--- src/rtl/aes_round_ctrl.sv ---
// Sequencer for the 32-bit-radix AES round datapath: initial key add, 4 word cycles + 1 commit per round.
// Latency: out_valid 1+5*N cycles after accept with keys always ready; each key stall adds one cycle.
// Backpressure: key_valid stalls ARK0/COMMIT only; out_ready holds DONE; in_ready low whenever busy.
module aes_round_ctrl #(
    parameter int ROUNDS_128 = 10,
    parameter int ROUNDS_192 = 12,
    parameter int ROUNDS_256 = 14
) (
    input  logic       clk,
    input  logic       rst_n,
    input  logic       in_valid,
    output logic       in_ready,
    input  logic [1:0] mode_in,
    output logic       out_valid,
    input  logic       out_ready,
    input  logic       key_valid,
    output logic       key_req,
    output logic [3:0] key_round,
    output logic [3:0] round,
    output logic [2:0] width_sel,
    output logic [1:0] mode,
    output logic       accum_en,
    output logic       state_load,
    output logic       state_we,
    output logic       busy
);

    typedef enum logic [2:0] {
        S_IDLE   = 3'd0,
        S_ARK0   = 3'd1,
        S_WORD   = 3'd2,
        S_COMMIT = 3'd3,
        S_DONE   = 3'd4
    } state_t;

    state_t     state;
    logic [3:0] round_q;
    logic [1:0] word_cnt;
    logic [1:0] mode_q;
    logic       load_q;
    logic [3:0] last_round;

    // Final round index for the latched key size; mode 11 falls back to AES-256.
    always_comb begin
        last_round = 4'(ROUNDS_256);
        case (mode_q)
            2'b00:   last_round = 4'(ROUNDS_128);
            2'b01:   last_round = 4'(ROUNDS_192);
            default: last_round = 4'(ROUNDS_256);
        endcase
    end

    // Main sequencer: state, round index, word counter, latched mode and the plaintext-load strobe.
    // state_load is registered so in_valid never reaches an output combinationally; it is high
    // for the single cycle following the accepting edge. Round 0 reads data_in directly, so the
    // ARK0 write does not depend on the load having landed first.
    always_ff @(posedge clk or negedge rst_n) begin
        if (!rst_n) begin
            state    <= S_IDLE;
            round_q  <= 4'd0;
            word_cnt <= 2'd0;
            mode_q   <= 2'b00;
            load_q   <= 1'b0;
        end else begin
            load_q <= 1'b0;
            case (state)
                S_IDLE: begin
                    if (in_valid) begin
                        mode_q   <= mode_in;
                        load_q   <= 1'b1;
                        round_q  <= 4'd0;
                        word_cnt <= 2'd0;
                        state    <= S_ARK0;
                    end
                end
                S_ARK0: begin
                    if (key_valid) begin
                        round_q  <= 4'd1;
                        word_cnt <= 2'd0;
                        state    <= S_WORD;
                    end
                end
                S_WORD: begin
                    // Four back-to-back word cycles; the counter wraps to 0 as COMMIT is entered.
                    word_cnt <= word_cnt + 2'd1;
                    if (word_cnt == 2'd3) begin
                        state <= S_COMMIT;
                    end
                end
                S_COMMIT: begin
                    if (key_valid) begin
                        if (round_q == last_round) begin
                            state <= S_DONE;
                        end else begin
                            round_q <= round_q + 4'd1;
                            state   <= S_WORD;
                        end
                    end
                end
                S_DONE: begin
                    if (out_ready) begin
                        round_q <= 4'd0;
                        state   <= S_IDLE;
                    end
                end
                default: begin
                    state <= S_IDLE;
                end
            endcase
        end
    end

    // Output decode from the state register; only state_we also looks at key_valid.
    assign in_ready   = (state == S_IDLE);
    assign busy       = (state != S_IDLE);
    assign out_valid  = (state == S_DONE);
    assign accum_en   = (state == S_WORD);
    assign key_req    = (state == S_ARK0) || (state == S_COMMIT);
    assign key_round  = round_q;
    assign round      = round_q;
    assign width_sel  = {1'b0, word_cnt};
    assign mode       = mode_q;
    assign state_load = load_q;
    assign state_we   = key_valid && ((state == S_ARK0) || (state == S_COMMIT));

endmodule

--- config.mk ---
export PLATFORM = ihp-sg13g2
export DESIGN_NAME = aes_round_ctrl
export DESIGN_NICKNAME = d
export VERILOG_FILES = /design/src/rtl/aes_round_ctrl.sv
export SDC_FILE = /design/constraint.sdc
export NUM_CORES = 1
export LEC_CHECK = 0
export BUFFER_PORTS_ARGS = -buffer_cell sg13g2_buf_4
export CAP_MARGIN = 20
export CELL_PAD_IN_SITES_DETAIL_PLACEMENT = 1
export CELL_PAD_IN_SITES_GLOBAL_PLACEMENT = 1
export CORE_AREA = 20 20 83 86
export CTS_BUF_LIST = sg13g2_buf_8
export CTS_CLUSTER_SIZE = 6
export DETAILED_ROUTE_END_ITERATION = 10
export DIE_AREA = 0 0 103 106
export PLACE_DENSITY_LB_ADDON = 0.25
export REMOVE_ABC_BUFFERS = 1
export SLEW_MARGIN = 30
export SYNTH_ARGS = -nofsm -noshare
export SYNTH_HDL_FRONTEND = slang
export SYNTH_SLANG_ARGS = --single-unit
--- constraint.sdc ---
create_clock -name clk -period 2.1 [get_ports clk]
set_input_delay 0 -clock clk [delete_from_list [all_inputs] [get_ports clk]]
set_output_delay 0 -clock clk [all_outputs]
set_load 0.03 [all_outputs]
==> results of run 1 <==
[cells in the final DEF (no fill, tap or decap), types with 2 or more instances in the layout]
master | netlist | layout
sg13g2_nand2_1 | 3 | 3
sg13g2_nor3_1 | 2 | 2
sg13g2_dfrbpq_1 | 12 | 12
sg13g2_nand3b_1 | 2 | 2
sg13g2_buf_8 | 0 | 3
sg13g2_and2_1 | 3 | 3
sg13g2_a21oi_1 | 3 | 3
sg13g2_nor2_1 | 4 | 4
sg13g2_a21o_1 | 4 | 4
sg13g2_buf_1 | 5 | 6
sg13g2_o21ai_1 | 5 | 5
sg13g2_nand2b_1 | 3 | 3
sg13g2_mux2_1 | 3 | 3
sg13g2_buf_4 | 0 | 25
sg13g2_nand3_1 | 4 | 4
sg13g2_inv_1 | 9 | 9
sg13g2_a22oi_1 | 2 | 2
sg13g2_a221oi_1 | 4 | 4
sg13g2_or2_1 | 2 | 2
[worst register-to-register path: cells and delay by family (launching register included)]
family                 cells  stage delay (ns)
AO/OA/AOI/OAI              3             0.31
buffers and inverters      1             0.17
flip-flops                 1             0.23
AND/OR/NAND/NOR            1             0.17
[Yosys cell counts, types with 2 or more instances]
| cell type | instances |
|---|---|
| sg13g2_nand3b_1 | 2 |
| sg13g2_a21o_1 | 4 |
| sg13g2_inv_1 | 9 |
| sg13g2_nand3_1 | 4 |
| sg13g2_mux2_1 | 3 |
| sg13g2_nand2_1 | 3 |
| sg13g2_nand2b_1 | 3 |
| sg13g2_nor2_1 | 4 |
| sg13g2_buf_16 | 3 |
| sg13g2_o21ai_1 | 5 |
| sg13g2_nor3_1 | 2 |
| sg13g2_or2_1 | 2 |
| sg13g2_a221oi_1 | 4 |
| sg13g2_a21oi_1 | 3 |
| sg13g2_buf_1 | 5 |
| sg13g2_and2_1 | 3 |
| sg13g2_a22oi_1 | 2 |
| sg13g2_dfrbpq_1 | 12 |
[final timing paths]
kind                                       endpoint  slack [ns]  cells after the start
max                        key_round[1]$_DFFE_PN0P_        1.09                      5
max reg2reg                key_round[1]$_DFFE_PN0P_        1.09                      5
min                            state_load$_DFF_PN0_        0.05                      3
min in group asynchronous  key_round[0]$_DFFE_PN0P_        0.08                      1
max in group asynchronous      state_load$_DFF_PN0_        1.76                      2
min reg2reg                    state[1]$_DFFE_PN0P_        0.30                      1
[power by group through the flow]
stage / logic (mW) / registers [mW] / clock network, mW
after floorplan: 0.179 / 0.554 / 0
after global placement: 0.488 / 0.462 / 0
after detailed placement: 0.492 / 0.464 / 0
after CTS: 0.492 / 0.462 / 0.166
after global routing: 0.523 / 0.470 / 0.174
final: 0.483 / 0.461 / 0.163
[cell families after synthesis]
| family | after synthesis |
|---|---|
| AOI/OAI and AO/OA | 18 |
| buffers and inverters | 18 |
| DFF | 12 |
| muxes | 3 |
| other | 1 |
| and+or+nand+nor | 31 |
[final cells by class]
class,count,share of cell area (%)
multi-input cells,52,33.05
flip-flops and latches,12,34.88
clock buffers,3,4.198
tie cells,1,0.4306
inverters,10,3.337
repair buffers,31,24.11
[sequential cells by signal, indices dropped and copies added (netlist names)]
register,cells
key_round,4
mode,2
state,3
state_load,1
word_cnt,2
[layer usage]
metal | vias up | GRT usage [%]
Metal1 | 345 | -
Metal2 | 298 | 9.609
Metal3 | 2 | 6.122
Metal4 | 0 | 0
Metal5 | - | 0
==> flow_results.org, run 1 <==
** Hold path
- The startpoint identified for the worst hold timing path is in_valid.
- The tightest min-delay check is of the primary input to flop type.

** Setup path
- The critical path goes through buf_1 > nor2b_2 > a22oi_1 > o21ai_1 > o21ai_1.
- Of all nets on the critical path, the largest fanout is 6.
- Count of buffering cells on the critical path with inverters included :: 1
- Tracing the worst setup path back leads to its startpoint at state[0]$_DFFE_PN0P_.
- For the worst setup path, the data required time is 2.11 ns.
- The setup path with the least slack is of type flop to flop.
- The slowest stage of the critical path belongs to the cell sg13g2_dfrbpq_1.
- Beginning of the worst register-to-register path :: state[0]$_DFFE_PN0P_
- Crit-path most repeated cell :: sg13g2_o21ai_1
- The worst setup path is captured at a flop.
- Element type at the critical path start :: flop
- WP data arrival :: 1.02 ns
- On the worst path, the slowest cell contributes a delay of 0.23 ns.
- Crit path max-delay family :: compound AO/OA/AOI/OAI gates

** Timing
- Pins over their fanout limit :: 0
- Setup repair after global routing missed its margin :: no
- Worst Clk Skew :: 0.001639 ns
- Max-slew violations :: 0
- Highest clock rate :: 989.1 MHz
- Period utilisation layout :: 48.14%
- Setup tns final :: 0 ns
- The count of final hold-check violations is 0.
- Hold timing on the final database bottoms out at a slack of 0.05289 ns.
- Headroom to the max-slew limit :: 92.40%
- At the pin with the least slew margin, the transition time is 0.1907 ns.
- Endpoints failing setup :: 0
- The worst path needs 1.011 ns of the cycle, external delays included.
- Least setup slack across all paths after layout :: 1.089 ns

** Logic synthesis
- Number of synthesis warnings :: 1
- The synthesized netlist devotes 21.68% of its cell area to simple gates.
- Measured against the total synthesized area, the mux share comes to 3.942%.
- Summed over its instances, the top area cell type makes up 42.58% of the synthesized netlist area.
- Number of synthesized register bits :: 12
- Summed over all instances, the cell type with the most area after synthesis is sg13g2_dfrbpq_1.
- Mapped Avg Cell Area :: 16.64 um2
- Compound-cell area share of the yosys netlist :: 14.71%
- Cells taking the most area after synthesis :: sg13g2_dfrbpq_1 43%, sg13g2_buf_16 9.9%, sg13g2_a221oi_1 4.2%
- After synthesis, the largest family of logic cells by area is simple AND/OR/NAND/NOR gates.
- Synthesized cell area :: 0.001381 mm2
- For this run, the register share of the synthesized area comes to 42.58%.
- For this run, the leading register cell type out of synthesis is sg13g2_dfrbpq_1.
- Post-Synthesis Cells :: 83
- After Yosys synthesis, XOR and XNOR cells account for 0% of the synthesized area.
- The number of different library cells used by synthesis comes to 28.

** Detailed routing
- Detailed-router iteration count before antenna repair :: 4
- Top routing layer in use :: Metal4
- Dividing the detail-routed wire length by the instance count gives 26.87 um.
- Routed vias/inst :: 5.917
- The routed layout has 645 vias.
- Summed over all layers, the routed wires come to 2929 um.
- Detailed routing placed a total of 1337 um of wire on Metal3.
- After the first detailed-routing iteration, the DRC count stood at 21.
- After detailed routing, the wire length on Metal2 is 1589 um.
- Metal4 wire len :: 2 um
- Detail Route Antenna Nets :: 0
- Number of remaining DRC errors :: 0

** Layout
- Layout overhead on the synthesized area :: 22.08%
- Final cell count without fillers :: 109
- The filler cells instantiated in the layout total 264.
- In the final layout, flip-flops and latches occupy 587.9 um2.
- The multi-input combinational cells in the finished layout cover a total of 557.0 um2.
- The post-route netlist has 30.28% of its cells at a drive strength greater than 1.
- 0 antenna diodes ended up in the layout.
- Final Net Count :: 118
- Summing all non-filler instances in the final layout gives an area of 0.001686 mm2.
- Once layout is complete, the utilization of the core stands at 44.66%.

** Die
- Total core area :: 0.003774 mm2
- 27 I/O pins were placed.
- Die area :: 0.01092 mm2
- Die Y-Extent :: 106 um
- For this configuration, the core starts out at a cell density of 36.59%.
- For this floorplan the total number of well-tap instances is 0.
- Row generation in the floorplan step produced 16 rows.
- The die is 103 um wide.

** CTS
- Number of CTS-inserted buffers :: 3
- Post-CTS Setup Repair Bufs :: 0
- In this run the number of H-tree levels came out at 1.
- The clock passes through at most 2 buffers.
- Post-CTS resize count :: 0
- Master cell of the clock root buffer :: sg13g2_buf_8
- TritonCTS built the clock tree.
- After clock tree synthesis, the clock-pin slew on the worst setup and hold paths is 0.03 ns.
- Counting every sink on the clock net gives 12.
- Hold-fix buffers at CTS :: 0
- Clock latency at the later pin of the worst-skew pair :: 0.13 ns

** Power
- Of the total power, combinational logic draws 43.6%.
- Sw Ratio :: 34.23%
- VDD IR-drop max :: 2.300 mV
- Clock share of power :: 14.8%
- In this run the static leakage power is 132.7 nW.
- Pwr/cell area :: 656.8 mW/mm2
- Sequential fraction of design power :: 41.6%
- Total power consumption of the routed design :: 1.107 mW
- Int Power :: 0.7280 mW
- Switch Pwr :: 0.3790 mW

** Place
- At the end of routability-driven placement, the weighted congestion stood at 0.4943.
- Detailed placer's ending HPWL :: 2410 um
- The placed instances occupy a cell area of 0.001615 mm2.
- Worst slack at placement :: 1.101 ns
- Once placement completed, the tool counted placed cells totaling 106.
- Port Buffer Count :: 25

** Global routing
- The via count of the first global-routing pass is 682.
- Maximum number of pins on one net before global-route repair :: 9
- Global-route usage over all layers :: 3.805%
- Global-route wire length before repair :: 4428 um
- Summed over all layers, the global routing overflow is 0.
- Antenna violations before repair :: 0

** Run status
- The run finished with clean final reports.

** Job
- Max-cap violations in this run came to 0.
Power figures use the tool's default switching activity.
==> run 2: changes to the inputs <==
==> constraint.sdc (replaced) <==
create_clock -name clk -period 1 [get_ports clk]
set_input_delay 0 -clock clk [delete_from_list [all_inputs] [get_ports clk]]
set_output_delay 0 -clock clk [all_outputs]
set_load 0.03 [all_outputs]
==> run 2 against run 1 <==
Worst setup slack got worse by 0.99 ns. Clock power increased by 110%. Power is 110% higher. Fmax increased by 12%. Flip-flop and latch count stayed put. Critical path depth stayed put. Critical endpoint is now key_round[0]$_DFFE_PN0P_.
==> flow_results.org, run 2 (synthesized netlist as in run 1, its figures left out) <==
** Run status
- Result of the run :: finished clean (unchanged)

** Timing
- Worst Clk Skew :: 0.003011 ns (was 0.001639 ns)
- Headroom to the max-slew limit :: 91.02% (was 92.40%)
- Highest clock rate :: 1107 MHz (was 989.1 MHz)
- The share of the cycle needed by the critical path after routing was 90.31% (was 48.14%).
- The worst-margin pin slew came to 0.2253 ns (was 0.1907 ns).
- Setup repair after global routing missed its margin :: no (unchanged)
- Max-slew violations :: 0 (unchanged)
- Pins over their fanout limit :: 0 (unchanged)
- The minimum clock period after layout is 0.9031 ns (was 1.011 ns).
- The slack of the critical path came to 0.09686 ns (was 1.089 ns).
- The setup violation total in the final timing report was 0 (unchanged).
- Setup tns final :: 0 ns (unchanged)
- Final hold slack :: 0.04854 ns (was 0.05289 ns)
- Number of hold violations in the final report :: 0 (unchanged)

** Global routing
- The global-route wire length before repair is 4680 um (was 4428 um).
- Remaining global-route overflow :: 0 (unchanged)
- Global-route usage over all layers :: 4.046% (was 3.805%)
- The pin count of the biggest net entering global routing was 9 (unchanged).
- Number of global-route vias before repair :: 696 (was 682)
- Antenna violations before repair :: 0 (unchanged)

** Detailed routing
- The detail-routed via count per cell is 5.844 (was 5.917).
- Via count :: 637 (was 645)
- The final routed wirelength across all metal layers was 2914 um (was 2929 um).
- The sum of Metal3 wire segment lengths after detailed routing came to 1286 um (was 1337 um).
- Number of remaining DRC errors :: 0 (unchanged)
- Metal4 wire len :: 31 um (was 2 um)
- The post-detailed-route count of antenna-violating nets came to 0 (unchanged).
- DRT iter0 DRCs :: 73 (was 21)
- Detailed-router iteration count before antenna repair :: 4 (unchanged)
- The per-cell routed wire length was 26.73 um (was 26.87 um).
- The wire length on Metal2 came to 1596 um (was 1589 um).

** CTS
- The clock tree from TritonCTS was built (unchanged).
- Clock latency at the later pin of the worst-skew pair :: 0.13 ns (about the same)
- Clock slew at the register clock pins of the worst setup and hold paths :: 0.03 ns (about the same)
- Number of CTS-inserted buffers :: 3 (unchanged)
- CTS H-tree lvls :: 1 (unchanged)
- Maximum buffer depth of the clock tree :: 2 (unchanged)
- The total clock sinks was 12 (unchanged).
- The number of buffers inserted to repair setup after CTS was 0 (unchanged).
- Master cell of the clock root buffer :: sg13g2_buf_8 (unchanged)
- Hold-fix buffers at CTS :: 0 (unchanged)

** Setup path
- The kind of cell with the highest combined delay on the critical path is compound AO/OA/AOI/OAI gates (unchanged).
- The buffers plus inverters on the worst setup path is 1 (unchanged).
- Crit-path most repeated cell :: sg13g2_a22oi_1 (was sg13g2_o21ai_1)
- The delay of the slowest cell on the worst path is 0.23 ns (about the same).
- The startpoint-to-endpoint class of the critical path was flop to flop (unchanged).
- The worst setup path startpoint is state[2]$_DFFE_PN0P_ (was state[0]$_DFFE_PN0P_).
- Maximum fanout along the worst path :: 6 (unchanged)
- WP data arrival :: 0.91 ns (was 1.02 ns)
- The highest-delay cell along the critical path is sg13g2_dfrbpq_1 (unchanged).
- The type of origin of the critical path was a flop (unchanged).
- The required time of the critical path came to 1.00 ns (was 2.11 ns).
- Beginning of the worst register-to-register path :: state[2]$_DFFE_PN0P_ (was state[0]$_DFFE_PN0P_)
- Cell Chain, Critical Path: buf_1 > nor2b_2 > a22oi_1 > a22oi_1 > o21ai_1 (was buf_1 > nor2b_2 > a22oi_1 > o21ai_1 > o21ai_1).
- The kind of capture point of the worst setup path is a flop (unchanged).

** Power
- The total power consumption of the routed design came to 2.323 mW (was 1.107 mW).
- The largest vdd supply drop is 12.42 mV (was 2.300 mV).
- Pwr/cell area :: 1374 mW/mm2 (was 656.8 mW/mm2)
- Static leakage power :: 131.2 nW (was 132.7 nW)

** Die
- The number of placed I/O pins came to 27 (unchanged).
- Die area :: 0.01092 mm2 (unchanged)
- The placeable core area was 0.003774 mm2 (unchanged).
- The effective utilization at floorplan came to 36.59% (unchanged).
- Die X :: 103 um (unchanged)
- Die Y-Extent :: 106 um (unchanged)
- Tapcell Cnt :: 0 (unchanged)
- # rows :: 16 (unchanged)

** Layout
- The final core utilization is 44.81% (was 44.66%).
- N_diodes :: 0 (unchanged)
- Final cell area excluding filler cells :: 0.001691 mm2 (was 0.001686 mm2)
- The post-layout instance count excluding filler cells came to 109 (unchanged).
- The layout net count came to 118 (unchanged).
- Share of post-route cells with drive strength above 1 :: 31.19% (was 30.28%)
- The most common cell after layout, fill and taps aside is sg13g2_buf_4 (unchanged).
- Flip-flop count of the largest register, all copies and words added :: 4 (unchanged)
- The area added between synthesis and finish came to 22.47% (was 22.08%).
- Most frequent cells in the layout :: 25 x sg13g2_buf_4, 12 x sg13g2_dfrbpq_1, 9 x sg13g2_inv_1, 6 x sg13g2_buf_1, 5 x sg13g2_o21ai_1 (unchanged)

** Place
- The count of input and output buffers is 25 (unchanged).
- Placer's final routability congestion estimate :: 0.4938 (was 0.4943)
- Detailed placer's ending HPWL :: 2388 um (was 2410 um)
- The worst setup timing slack at the placement stage came to 0.06135 ns (was 1.101 ns).
- Area of placed instances :: 0.001615 mm2 (unchanged)
- Number of placed instances, taps included :: 106 (unchanged)

** Hold path
- Hold WC Path Type :: primary input to flop (unchanged)
- Start point of the worst min-delay path :: in_valid (unchanged)

** Job
- # Max-Cap Violations :: 0 (unchanged)
==> run 2: cell types whose count changed in the layout (fill, tap and decap cells not counted) <==
cell / before / now
sg13g2_a21oi_1: 3 / 2
sg13g2_a21oi_2: 0 / 1
==> run 2: repair_timing <==
item / CTS / global route
hold endpoints to repair: 0 / 0
resized for setup: 0 / 1
endpoints found under the setup margin: 0 / 2
==> run 2: layout make-up <==
class                      count  area [um2]
timing repair buffer          31       406.4
multi-input combinational     52       562.5
tie                            1       7.258
inverter                      10       56.25
sequential                    12       587.9
clock buffer                   3       70.76
fill                         267        2083
==> run 2: final timing paths <==
path	endpoint	slack (ns)	depth (start not counted)
min in group asynchronous	state[2]$_DFFE_PN0P_	0.07	1
max in group asynchronous	state_load$_DFF_PN0_	0.64	2
worst min register to register	state[0]$_DFFE_PN0P_	0.32	2
worst min-delay path	state_load$_DFF_PN0_	0.05	3
worst max-delay path	key_round[0]$_DFFE_PN0P_	0.1	5
worst max register to register	key_round[0]$_DFFE_PN0P_	0.1	5
==> run 2: tightest hold or removal path, cell delays in order <==
cell            delay (ns)
sg13g2_buf_4          0.07
sg13g2_nand2_2        0.05
sg13g2_inv_1          0.03
==> run 2: per-layer routing <==
metal	track usage, %	share of wire [%]
Metal3	6.188	44
Metal4	0	1.1
Metal5	0	0
Metal2	10.67	55
==> run 2: where the power goes <==
group / internal, mW / switching [mW]
sequential: 0.865 / 0.129
clock: 0.221 / 0.119
combinational: 0.442 / 0.546
